File: src/rtl/opnd_fetch_pkg.sv
// Shared encodings for the operand-fetch stage:
// operand forms, GPR indices, destination kinds and FSM states.
package opnd_fetch_pkg;

    localparam logic [3:0] OPND_ENC_NONE               = 4'd0;
    localparam logic [3:0] OPND_ENC_IMM                = 4'd1;
    localparam logic [3:0] OPND_ENC_RM_REG             = 4'd2;
    localparam logic [3:0] OPND_ENC_REG_RM             = 4'd3;
    localparam logic [3:0] OPND_ENC_RM_IMM             = 4'd4;
    localparam logic [3:0] OPND_ENC_MODREGRM_RM_REG_CL = 4'd5;
    localparam logic [3:0] OPND_ENC_DISP               = 4'd6;

    localparam logic [2:0] REG_EAX = 3'd0;
    localparam logic [2:0] REG_ECX = 3'd1;
    localparam logic [2:0] REG_EDX = 3'd2;
    localparam logic [2:0] REG_EBX = 3'd3;
    localparam logic [2:0] REG_ESP = 3'd4;
    localparam logic [2:0] REG_EBP = 3'd5;
    localparam logic [2:0] REG_ESI = 3'd6;
    localparam logic [2:0] REG_EDI = 3'd7;

    localparam logic [1:0] OPND_DEST_REG = 2'd0;
    localparam logic [1:0] OPND_DEST_MEM = 2'd1;

    typedef enum logic [2:0] {
        FETCH_ST_IDLE  = 3'd0,
        FETCH_ST_CALC  = 3'd1,
        FETCH_ST_MREQ  = 3'd2,
        FETCH_ST_MWAIT = 3'd3,
        FETCH_ST_DONE  = 3'd4
    } fetch_st_e;

    function automatic logic enc_has_modrm(input logic [3:0] f);
        return (f == OPND_ENC_RM_REG) || (f == OPND_ENC_REG_RM) ||
               (f == OPND_ENC_RM_IMM) ||
               (f == OPND_ENC_MODREGRM_RM_REG_CL);
    endfunction

endpackage

File: src/rtl/opnd_fetch_modrm_ea.sv
// ModR/M + SIB effective-address decoder (combinational).
// tail holds the instruction bytes that follow ModR/M.
module opnd_fetch_modrm_ea
    import opnd_fetch_pkg::*;
#(
    parameter int WORD_W = 32,
    parameter int ADDR_W = 32
) (
    input  logic                  has_modrm,
    input  logic                  addr16,
    input  logic [7:0]            modrm,
    input  logic [39:0]           tail,
    input  logic [8*WORD_W-1:0]   regs,
    output logic [ADDR_W-1:0]     ea,
    output logic                  has_sib,
    output logic [2:0]            disp_bytes,
    output logic                  mem_opnd
);

    logic [1:0]  mod;
    logic [2:0]  rm;
    logic [7:0]  sib;
    logic [31:0] dsrc;
    logic [31:0] base;
    logic [31:0] index;
    logic [31:0] disp;
    logic [31:0] sum;
    logic        no_base;

    function automatic logic [31:0] gpr(input logic [2:0] n);
        return 32'(regs[int'(n)*WORD_W +: WORD_W]);
    endfunction

    function automatic logic [31:0] gpr16(input logic [2:0] n);
        return {16'b0, regs[int'(n)*WORD_W +: 16]};
    endfunction

    function automatic logic [31:0] sx8(input logic [7:0] b);
        return {{24{b[7]}}, b};
    endfunction

    // Decode addressing mode and sum base + scaled index + displacement
    always_comb begin
        mod        = modrm[7:6];
        rm         = modrm[2:0];
        sib        = tail[7:0];
        has_sib    = 1'b0;
        disp_bytes = 3'd0;
        dsrc       = tail[31:0];
        base       = '0;
        index      = '0;
        disp       = '0;
        sum        = '0;
        no_base    = 1'b0;
        mem_opnd   = has_modrm && (mod != 2'b11);
        if (mem_opnd && addr16) begin
            unique case (rm)
                3'd0: begin base = gpr16(REG_EBX); index = gpr16(REG_ESI); end
                3'd1: begin base = gpr16(REG_EBX); index = gpr16(REG_EDI); end
                3'd2: begin base = gpr16(REG_EBP); index = gpr16(REG_ESI); end
                3'd3: begin base = gpr16(REG_EBP); index = gpr16(REG_EDI); end
                3'd4: base = gpr16(REG_ESI);
                3'd5: base = gpr16(REG_EDI);
                3'd6: base = (mod == 2'b00) ? '0 : gpr16(REG_EBP);
                default: base = gpr16(REG_EBX);
            endcase
            if (mod == 2'b01) begin
                disp_bytes = 3'd1;
                disp       = sx8(tail[7:0]);
            end else if (mod == 2'b10 || rm == 3'd6) begin
                disp_bytes = 3'd2;
                disp       = {16'b0, tail[15:0]};
            end
            sum = {16'b0, 16'(base + index + disp)};
        end else if (mem_opnd) begin
            has_sib = (rm == 3'd4);
            dsrc    = has_sib ? tail[39:8] : tail[31:0];
            no_base = (mod == 2'b00) &&
                      (has_sib ? (sib[2:0] == 3'd5) : (rm == 3'd5));
            base    = no_base ? '0 : gpr(has_sib ? sib[2:0] : rm);
            if (has_sib && sib[5:3] != 3'd4)
                index = gpr(sib[5:3]) << sib[7:6];
            if (mod == 2'b01) begin
                disp_bytes = 3'd1;
                disp       = sx8(dsrc[7:0]);
            end else if (mod == 2'b10 || no_base) begin
                disp_bytes = 3'd4;
                disp       = dsrc;
            end
            sum = base + index + disp;
        end
        ea = ADDR_W'(sum);
    end

endmodule

File: src/rtl/opnd_fetch.sv
// Operand-fetch stage: latches a decoded instruction, resolves
// register/immediate/memory operands and hands them to execute.
module opnd_fetch
    import opnd_fetch_pkg::*;
#(
    parameter int WORD_W    = 32,
    parameter int ADDR_W    = 32,
    parameter int NUM_OPNDS = 3
) (
    input  logic                          clk,
    input  logic                          rst_n,
    input  logic                          in_valid,
    output logic                          in_ready,
    input  logic [71:0]                   unescaped_instr,
    input  logic [8*WORD_W-1:0]           regs,
    input  logic [3:0]                    opnd_form,
    input  logic                          imm_1byte,
    input  logic                          reg_1byte,
    input  logic                          prefix_operand_16bit,
    input  logic                          prefix_address_16bit,
    output logic                          mem_req_valid,
    input  logic                          mem_req_ready,
    output logic [ADDR_W-1:0]             mem_req_addr,
    input  logic                          mem_rsp_valid,
    input  logic [WORD_W-1:0]             mem_rsp_data,
    output logic                          out_valid,
    input  logic                          out_ready,
    output logic [NUM_OPNDS*WORD_W-1:0]   opnd_r,
    output logic [ADDR_W-1:0]             ea,
    output logic [1:0]                    dest0_kind,
    output logic [1:0]                    dest1_kind,
    output logic                          err
);

    fetch_st_e                    state_q, state_d;
    logic [71:0]                  instr_q, instr_d;
    logic [8*WORD_W-1:0]          regs_q, regs_d;
    logic [3:0]                   form_q, form_d;
    logic                         imm1_q, imm1_d;
    logic                         r1_q, r1_d;
    logic                         op16_q, op16_d;
    logic                         a16_q, a16_d;
    logic [NUM_OPNDS*WORD_W-1:0]  opnd_q, opnd_d;
    logic [ADDR_W-1:0]            ea_q, ea_d;
    logic [1:0]                   d0_q, d0_d;
    logic [1:0]                   d1_q, d1_d;
    logic                         err_q, err_d;
    logic                         rm_slot_q, rm_slot_d;

    logic                         has_modrm;
    logic [ADDR_W-1:0]            ea_c;
    logic                         has_sib_c;
    logic [2:0]                   disp_bytes_c;
    logic                         mem_c;
    logic [3:0]                   imm_off;
    logic [159:0]                 ibuf;
    logic [31:0]                  imm_raw;
    logic [WORD_W-1:0]            imm_v;
    logic [WORD_W-1:0]            rm_v;
    logic [WORD_W-1:0]            rg_v;

    assign has_modrm = enc_has_modrm(form_q);

    opnd_fetch_modrm_ea #(
        .WORD_W (WORD_W),
        .ADDR_W (ADDR_W)
    ) u_modrm_ea (
        .has_modrm  (has_modrm),
        .addr16     (a16_q),
        .modrm      (instr_q[15:8]),
        .tail       (instr_q[55:16]),
        .regs       (regs_q),
        .ea         (ea_c),
        .has_sib    (has_sib_c),
        .disp_bytes (disp_bytes_c),
        .mem_opnd   (mem_c)
    );

    function automatic logic [WORD_W-1:0] reg_opnd(input logic [2:0] sel);
        logic [WORD_W-1:0] r;
        logic [WORD_W-1:0] rb;
        r  = regs_q[int'(sel)*WORD_W +: WORD_W];
        rb = regs_q[int'({1'b0, sel[1:0]})*WORD_W +: WORD_W];
        if (r1_q)
            return WORD_W'(sel[2] ? rb[15:8] : rb[7:0]);
        if (op16_q)
            return WORD_W'(r[15:0]);
        return r;
    endfunction

    function automatic logic [WORD_W-1:0] mem_opnd(input logic [WORD_W-1:0] d);
        if (r1_q)
            return WORD_W'(d[7:0]);
        if (op16_q)
            return WORD_W'(d[15:0]);
        return d;
    endfunction

    // Immediate follows opcode, ModR/M, SIB and displacement
    always_comb begin
        imm_off = 4'd1 + 4'(has_modrm) + 4'(has_sib_c) + 4'(disp_bytes_c);
        ibuf    = {88'b0, instr_q};
        imm_raw = ibuf[{imm_off, 3'b000} +: 32];
        if (imm1_q)
            imm_v = r1_q ? WORD_W'(imm_raw[7:0])
                         : WORD_W'({{24{imm_raw[7]}}, imm_raw[7:0]});
        else if (op16_q)
            imm_v = WORD_W'(imm_raw[15:0]);
        else
            imm_v = WORD_W'(imm_raw);
        rm_v = mem_c ? '0 : reg_opnd(instr_q[10:8]);
        rg_v = reg_opnd(instr_q[13:11]);
    end

    // Next-state and datapath update for the fetch FSM
    always_comb begin
        state_d   = state_q;
        instr_d   = instr_q;
        regs_d    = regs_q;
        form_d    = form_q;
        imm1_d    = imm1_q;
        r1_d      = r1_q;
        op16_d    = op16_q;
        a16_d     = a16_q;
        opnd_d    = opnd_q;
        ea_d      = ea_q;
        d0_d      = d0_q;
        d1_d      = d1_q;
        err_d     = err_q;
        rm_slot_d = rm_slot_q;
        unique case (state_q)
            FETCH_ST_IDLE: begin
                if (in_valid) begin
                    instr_d = unescaped_instr;
                    regs_d  = regs;
                    form_d  = opnd_form;
                    imm1_d  = imm_1byte;
                    r1_d    = reg_1byte;
                    op16_d  = prefix_operand_16bit;
                    a16_d   = prefix_address_16bit;
                    state_d = FETCH_ST_CALC;
                end
            end
            FETCH_ST_CALC: begin
                opnd_d    = '0;
                ea_d      = '0;
                d0_d      = OPND_DEST_REG;
                d1_d      = OPND_DEST_REG;
                err_d     = 1'b0;
                rm_slot_d = 1'b0;
                unique case (form_q)
                    OPND_ENC_NONE: ;
                    OPND_ENC_IMM:
                        opnd_d[0 +: WORD_W] = imm_v;
                    OPND_ENC_RM_REG: begin
                        opnd_d[0 +: WORD_W]      = rm_v;
                        opnd_d[WORD_W +: WORD_W] = rg_v;
                    end
                    OPND_ENC_MODREGRM_RM_REG_CL: begin
                        opnd_d[0 +: WORD_W]        = rm_v;
                        opnd_d[WORD_W +: WORD_W]   = rg_v;
                        opnd_d[2*WORD_W +: WORD_W] =
                            WORD_W'(regs_q[int'(REG_ECX)*WORD_W +: 8]);
                    end
                    OPND_ENC_REG_RM: begin
                        opnd_d[0 +: WORD_W]      = rg_v;
                        opnd_d[WORD_W +: WORD_W] = rm_v;
                        rm_slot_d                = 1'b1;
                    end
                    OPND_ENC_RM_IMM: begin
                        opnd_d[0 +: WORD_W]      = rm_v;
                        opnd_d[WORD_W +: WORD_W] = imm_v;
                    end
                    default: err_d = 1'b1;
                endcase
                if (!err_d && mem_c) begin
                    ea_d = ea_c;
                    if (rm_slot_d)
                        d1_d = OPND_DEST_MEM;
                    else
                        d0_d = OPND_DEST_MEM;
                    state_d = FETCH_ST_MREQ;
                end else begin
                    state_d = FETCH_ST_DONE;
                end
            end
            FETCH_ST_MREQ: begin
                if (mem_req_ready)
                    state_d = FETCH_ST_MWAIT;
            end
            FETCH_ST_MWAIT: begin
                if (mem_rsp_valid) begin
                    if (rm_slot_q)
                        opnd_d[WORD_W +: WORD_W] = mem_opnd(mem_rsp_data);
                    else
                        opnd_d[0 +: WORD_W] = mem_opnd(mem_rsp_data);
                    state_d = FETCH_ST_DONE;
                end
            end
            FETCH_ST_DONE: begin
                if (out_ready)
                    state_d = FETCH_ST_IDLE;
            end
            default: state_d = FETCH_ST_IDLE;
        endcase
    end

    // State and operand registers; reset aborts any instruction in flight
    always_ff @(posedge clk or negedge rst_n) begin
        if (!rst_n) begin
            state_q   <= FETCH_ST_IDLE;
            instr_q   <= '0;
            regs_q    <= '0;
            form_q    <= '0;
            imm1_q    <= 1'b0;
            r1_q      <= 1'b0;
            op16_q    <= 1'b0;
            a16_q     <= 1'b0;
            opnd_q    <= '0;
            ea_q      <= '0;
            d0_q      <= OPND_DEST_REG;
            d1_q      <= OPND_DEST_REG;
            err_q     <= 1'b0;
            rm_slot_q <= 1'b0;
        end else begin
            state_q   <= state_d;
            instr_q   <= instr_d;
            regs_q    <= regs_d;
            form_q    <= form_d;
            imm1_q    <= imm1_d;
            r1_q      <= r1_d;
            op16_q    <= op16_d;
            a16_q     <= a16_d;
            opnd_q    <= opnd_d;
            ea_q      <= ea_d;
            d0_q      <= d0_d;
            d1_q      <= d1_d;
            err_q     <= err_d;
            rm_slot_q <= rm_slot_d;
        end
    end

    assign in_ready      = (state_q == FETCH_ST_IDLE);
    assign mem_req_valid = (state_q == FETCH_ST_MREQ);
    assign mem_req_addr  = mem_req_valid ? ea_q : '0;
    assign out_valid     = (state_q == FETCH_ST_DONE);
    assign opnd_r        = opnd_q;
    assign ea            = ea_q;
    assign dest0_kind    = d0_q;
    assign dest1_kind    = d1_q;
    assign err           = err_q;

endmodule

File: config.mk
export PLATFORM = ihp-sg13g2
export DESIGN_NAME = opnd_fetch
export DESIGN_NICKNAME = d
export VERILOG_FILES = /design/src/rtl/opnd_fetch_pkg.sv /design/src/rtl/opnd_fetch_modrm_ea.sv /design/src/rtl/opnd_fetch.sv
export SDC_FILE = /design/constraint.sdc
export NUM_CORES = 2
export LEC_CHECK = 0
export ABC_AREA = 1
export BUFFER_PORTS_ARGS = -buffer_cell sg13g2_buf_2
export CORE_ASPECT_RATIO = 1.2
export CORE_MARGIN = 20
export CORE_UTILIZATION = 60
export CTS_BUF_LIST = sg13g2_buf_4 sg13g2_buf_8
export DETAILED_ROUTE_END_ITERATION = 12
export GPL_TIMING_DRIVEN = 0
export PLACE_DENSITY = 0.9
export SLEW_MARGIN = 5
export SYNTH_ARGS = -nofsm -noshare
export SYNTH_HDL_FRONTEND = slang
export SYNTH_SLANG_ARGS = --single-unit
File: constraint.sdc
create_clock -name clk -period 6.9 [get_ports clk]
set_input_delay 1.725 -clock clk [delete_from_list [all_inputs] [get_ports clk]]
set_output_delay 1.725 -clock clk [all_outputs]
set_load 0.1 [all_outputs]
-- After elaboration in Yosys (flattened, before gate mapping)
Cells that the tools add are included.
- memories kept: 0
- memory bits (writable): 0
- memory bits (read-only): 0
- bits in latches: 0
- register bits after elaboration: 473
- logic and storage cells: 172
- eq/ne operators: 26
- bitwise operators: 0
- shifts and indexed selects: 8
- reductions and logical operators: 26
- $mul: 0
- $lt $le $gt $ge: 0
- add/subtract/negate cells: 7
- divide/modulo/power cells: 0
- muxes and demuxes: 89
- operators by type and width (kind ; number):
    $mux W32 ; 33
    $shiftx A256 B9 Y32 ; 4
    $shiftx A256 B8 Y16 ; 2
    $pmux W32 S3 ; 2
    $shiftx A160 B8 Y32 ; 1
    $pmux W64 S2 ; 1
    $mux W16 ; 6
    $add A32 B32 Y32 ; 2
    $mux W64 ; 1
    $pmux W16 S4 ; 1
    $mux W3 ; 11
    $add A16 B16 Y16 ; 2
    $pmux W16 S2 ; 1
    $shl A32 B2 Y32 ; 1
    $mux W1 ; 28
    $mux W8 ; 3
    $eq A3 B3 Y1 const B ; 5
    $pmux W3 S5 ; 1
    $eq A3 B2 Y1 const B ; 4
    $ne A2 B2 Y1 const B ; 5
    $eq A4 B2 Y1 const B ; 2
    $eq A4 B3 Y1 const B ; 2
    $reduce_or A2 Y1 ; 4
    $eq A3 B1 Y1 const B ; 2
    other kinds (21) ; 32

-- Depth between registers and ports, before layout
- word-level depth: 14
- depth in mapped cells: 49

-- Cells and area by module
Synthesis repeated with hierarchy kept, for this count alone.
- cell total of the unflattened synthesis: 5367
- area, all modules: 66906.1 µm²
- by module, submodules not included (module ; cells an instance ; times used ; area an instance (µm²) ; seq. area each (µm²)):
    opnd_fetch ; 3309 ; 1 ; 48123.0 ; 21898.0
    opnd_fetch_modrm_ea ; 2058 ; 1 ; 18783.2 ; 0.0

-- Least setup slack after synthesis
Ideal clock, no wire load.
- path kind: register -> output
- from: register state_q[1]
- to: output mem_req_addr[30]
- arrival: 2.017 ns
- buffers on the path: 2
- stages on the path, launching flop included: 7
- slack: 3.158 ns
- path through: dfrbpq_1 -> buf_1 -> inv_1 -> nor2_1 -> inv_1 -> buf_1 -> nor2b_1
- longest elaborated chain between the ends: 2
- ends and longest elaborated chain (element ; line ; text):
    from (decl) ; opnd_fetch.sv:35 ; fetch_st_e state_q, state_d;
    from (signal assigned) ; opnd_fetch.sv:226 ; state_q <= state_d;
    $eq A3 B2 Y1 ; opnd_fetch.sv:244 ; assign mem_req_valid = (state_q == FETCH_ST_MREQ);
    named net mem_req_valid ; opnd_fetch.sv:21 ; output logic mem_req_valid,
    $mux W32 ; opnd_fetch.sv:245 ; assign mem_req_addr = mem_req_valid ? ea_q : '0;
    to (decl) ; opnd_fetch.sv:23 ; output logic [ADDR_W-1:0] mem_req_addr,
The timed path passes the listed nets, and every way through them passes these cells.

-- Worst setup path after layout
- from: register instr_q[9]
- to: register ea_q[30], in the netlist ea[30]
- longest elaborated chain between the ends: 12
- ends and longest elaborated chain (element ; line ; text):
    from (decl) ; opnd_fetch.sv:36 ; logic [71:0] instr_q, instr_d;
    from (signal assigned) ; opnd_fetch.sv:227 ; instr_q <= instr_d;
    parallel branches: the longest is 8 deep, another holds $add A32 B32 Y32 ; -- ;
    $add A32 B32 Y32 (*) ; opnd_fetch_modrm_ea.sv:90 ; sum = base + index + disp;
    $mux W32 (*) ; opnd_fetch_modrm_ea.sv:75 ; end else if (mem_opnd) begin
    $mux W32 (*) ; opnd_fetch_modrm_ea.sv:56 ; if (mem_opnd && addr16) begin
    $mux W32 (*) ; opnd_fetch.sv:176 ; if (!err_d && mem_c) begin
    to (signal assigned) ; opnd_fetch.sv:220 ; ea_q <= '0;
    to (signal assigned) ; opnd_fetch.sv:235 ; ea_q <= ea_d;
    to (decl) ; opnd_fetch.sv:44 ; logic [ADDR_W-1:0] ea_q, ea_d;
Every way passes the cells marked *. The select of a mux whose other input is x is not followed.
A chain may end at the register's enable or synchronous reset.

==> results_dict.tcl <==
set metrics [dict create \
    wl_metal3_um 102000 \
    clock_latency_ns 0.41 \
    cts-hold-fix-buffers 0 \
    cts_tree "built" \
    dpl_cell_area_sq_um 72000 \
    holdWs_ns 0.297 \
    crit_top_cell "buf_1" \
    fin_worst_skew_ns 0.0399 \
    clkPwrFrac_pct 7.5 \
    vdd_drop_max_v 0.0103 \
    setup_viol 0 \
    final_cell_mix "buf_1 (897), a21oi_1 (771), nand2_1 (612)" \
    tap-cell-count 0 \
    drive_above_1_share_pct 12.4 \
    ys_warn_count 1 \
    die_h_um 397 \
    grtUsageTotal_pct 23.8 \
    status "finished with violations" \
    hold_path_class "flip-flop to flip-flop" \
    wl_metal2_um 87100 \
    first_global_vias 41267 \
    hold_viol_final 0 \
    required_ns 7.18 \
    drc_errors 0 \
    die_area_sq_um 134000 \
    clock-sinks 447 \
    crit_path_start_kind "flip-flop" \
    port_buffers 515 \
    grt_max_degree 17 \
    final_cells 6225 \
    nets 6589 \
    pwr-share-seq_pct 26.3 \
    numCtsBuffers 74 \
    cp.arrival_ns 7.06 \
    max_freq_ghz 0.148 \
    p_sw_mw 11.0 \
    wl_per_cell_um 41.0 \
    ctsResizeCount 0 \
    via_count 46666 \
    worstPathMaxFanout 8 \
    min-delay-start "opnd_r[23]$_DFFE_PN0P_" \
    synth_cell_types 37 \
    path_clk_slew_ns 0.04 \
    drv_fanout 1 \
    initial_core_util_pct 61.1 \
    h-tree-depth 4 \
    grt_pass1_wl_um 350000 \
    io_pins 542 \
    antenna_found_initial 0 \
    maxCapViolCount 0 \
    endpoint_kind "flip-flop" \
    slew_headroom_pct 69.7 \
    cp_slowest_cell "a221oi_1" \
    power_density_nw_per_um2 290 \
    final_common_cell "buf_1" \
    worstSetupPathType "flip-flop to flip-flop" \
    rsz0062_at_grt "false" \
    drt_iter0_markers 7001 \
    synth-compound-area-share_pct 26.8 \
    syn_inst 5149 \
    crit_start "instr_q[9]$_DFFE_PN0P_" \
    r2r_start "instr_q[9]$_DFFE_PN0P_" \
    dr.pass1.iters 9 \
    die_x_um 338 \
    coreArea_sq_um 105000 \
    cts_root_buffer "buf_8" \
    crit_path_max_incr_delay_ns 0.49 \
    fin_area_sq_um 73900 \
    place.detailed.instances 6138 \
    postCtsSetupBuffers 0 \
    p_leak_nw 2350 \
    postSynthAreaPerCell_sq_um 12.4 \
    worst_slew_pin_slew_ns 0.759 \
    drt-total-wl_um 255000 \
    areaGrowthSynthToFinish_pct 15.8 \
    synth-simple-area-share_pct 22.5 \
    gr-total-overflow 0 \
    clock_tree.buffer_depth 3 \
    p_sw_share_pct 51.3 \
    totalPowerFinal_mw 21.4 \
    p_comb_share_pct 66.2 \
    rows 93 \
    yosysSeqAreaShare_pct 34.3 \
    violations "fanout limit" \
    fin_util_pct 70.7 \
    p_int_mw 10.4 \
    layout_worst_path_cycle_share_pct 98.2 \
    synth_comb_area_leader "compound AO/OA/AOI/OAI gates" \
    muxShareOfSynthArea_pct 2.56 \
    gp_congestion 0.695 \
    dp_hpwl_um 214000 \
    min_period_ns 6.77 \
    ant_nets 0 \
    wl_metal4_um 54300 \
    diodes 0 \
    syn-cell-area_sq_um 63900 \
    viasPerCell 7.50 \
    synthXorXnorAreaFrac_pct 2.41 \
    synth-seq-cells 447 \
    slew_violations 0 \
]
state kept, by name, summed over array words and instances, names as in the netlist, 3 cells and up:
signal,flops
ea,32
instr_q,72
state_q,3
form_q,4
regs_q,256
opnd_r,72
final cells by class:
type / count / area (sq um)
fillers: 5210 / 30700
clock buffers: 81 / 1910
inverters: 448 / 2490
multi-input cells: 3703 / 34700
tie cells: 26 / 189
repair buffers: 965 / 7940
flip-flops and latches: 447 / 21900
plain buffers: 550 / 4820
clock inverters: 5 / 32.7
final timing paths:
path,to,slack [ns],cells after the start
max in group asynchronous,regs_q[162]$_DFFE_PN0P_,3.86,6
worst max-delay path,ea[30]$_DFFE_PN0P_,0.13,45
worst min-delay path,opnd_r[23]$_DFFE_PN0P_,0.30,2
worst min register to register,opnd_r[23]$_DFFE_PN0P_,0.30,2
worst max register to register,ea[30]$_DFFE_PN0P_,0.13,45
min in group asynchronous,instr_q[53]$_DFFE_PN0P_,2.08,3
power groups by stage:
stage	registers (mW)	logic (mW)	clock network, mW
after floorplan	6.49	8.07	0
after global placement	5.68	12.5	0
after detailed placement	5.63	13.4	0
after CTS	5.61	13.5	1.56
after global routing	5.68	14.8	1.66
final	5.63	14.2	1.60
per-stage QoR:
| stage | TNS [ns] | setup WS, ns |
|---|---|---|
| after detailed placement | 0 | 0.617 |
| final | 0 | 0.127 |
| after CTS | 0 | 0.547 |
| after global routing | 0 | 0.0215 |
| after global placement | -130.03 | -0.607 |
| after floorplan | 0 | 3.16 |
cells by family after synthesis:
family / Yosys count
compound gates: 1738
buf+inv: 998
other cells: 1
mux: 90
flops: 447
simple gates: 1769
xor+xnor: 106
cells in the mapped netlist:
library cell | n | area share [%]
a21o_1 | 109 | 2.2
a21oi_1 | 771 | 11
a21oi_2 | 2 | 0.045
a221oi_1 | 84 | 1.9
a22oi_1 | 273 | 4.6
and2_1 | 31 | 0.44
and3_1 | 19 | 0.38
buf_1 | 447 | 5.1
buf_16 | 4 | 0.28
buf_2 | 42 | 0.60
buf_4 | 36 | 0.82
buf_8 | 21 | 0.78
dfrbpq_1 | 447 | 34
inv_1 | 438 | 3.7
inv_2 | 6 | 0.068
inv_4 | 1 | 0.017
inv_8 | 3 | 0.085
mux2_1 | 90 | 2.6
nand2_1 | 612 | 7.0
nand2_2 | 40 | 0.68
nand2b_1 | 156 | 2.2
nand2b_2 | 5 | 0.11
nand3_1 | 310 | 4.4
nand3b_1 | 9 | 0.18
nand4_1 | 9 | 0.15
nor2_1 | 480 | 5.5
nor2_2 | 8 | 0.14
nor2b_1 | 63 | 0.89
nor2b_2 | 5 | 0.099
nor3_1 | 12 | 0.17
nor3_2 | 5 | 0.13
nor4_1 | 1 | 0.017
o21ai_1 | 499 | 7.1
or2_1 | 4 | 0.057
tielo | 1 | 0.011
xnor2_1 | 82 | 1.9
xor2_1 | 24 | 0.55
per-layer routing:
| metal | share of wire [%] | track usage [%] |
|---|---|---|
| Metal5 | 4.7 | 2.00 |
| Metal4 | 21 | 10.7 |
| Metal3 | 40 | 36.3 |
| Metal2 | 34 | 48.0 |
worst max-delay path, delay by kind of cell, from the launching register on:
| family | cells | cell delay (ns) |
|---|---|---|
| DFF | 1 | 0.20 |
| AOI/OAI and AO/OA | 4 | 0.83 |
| buffers and inverters | 29 | 4.49 |
| and+or+nand+nor | 11 | 0.88 |
| xor gates and xnor gates | 1 | 0.23 |
Note: power is estimated with default switching activity, not from simulation.
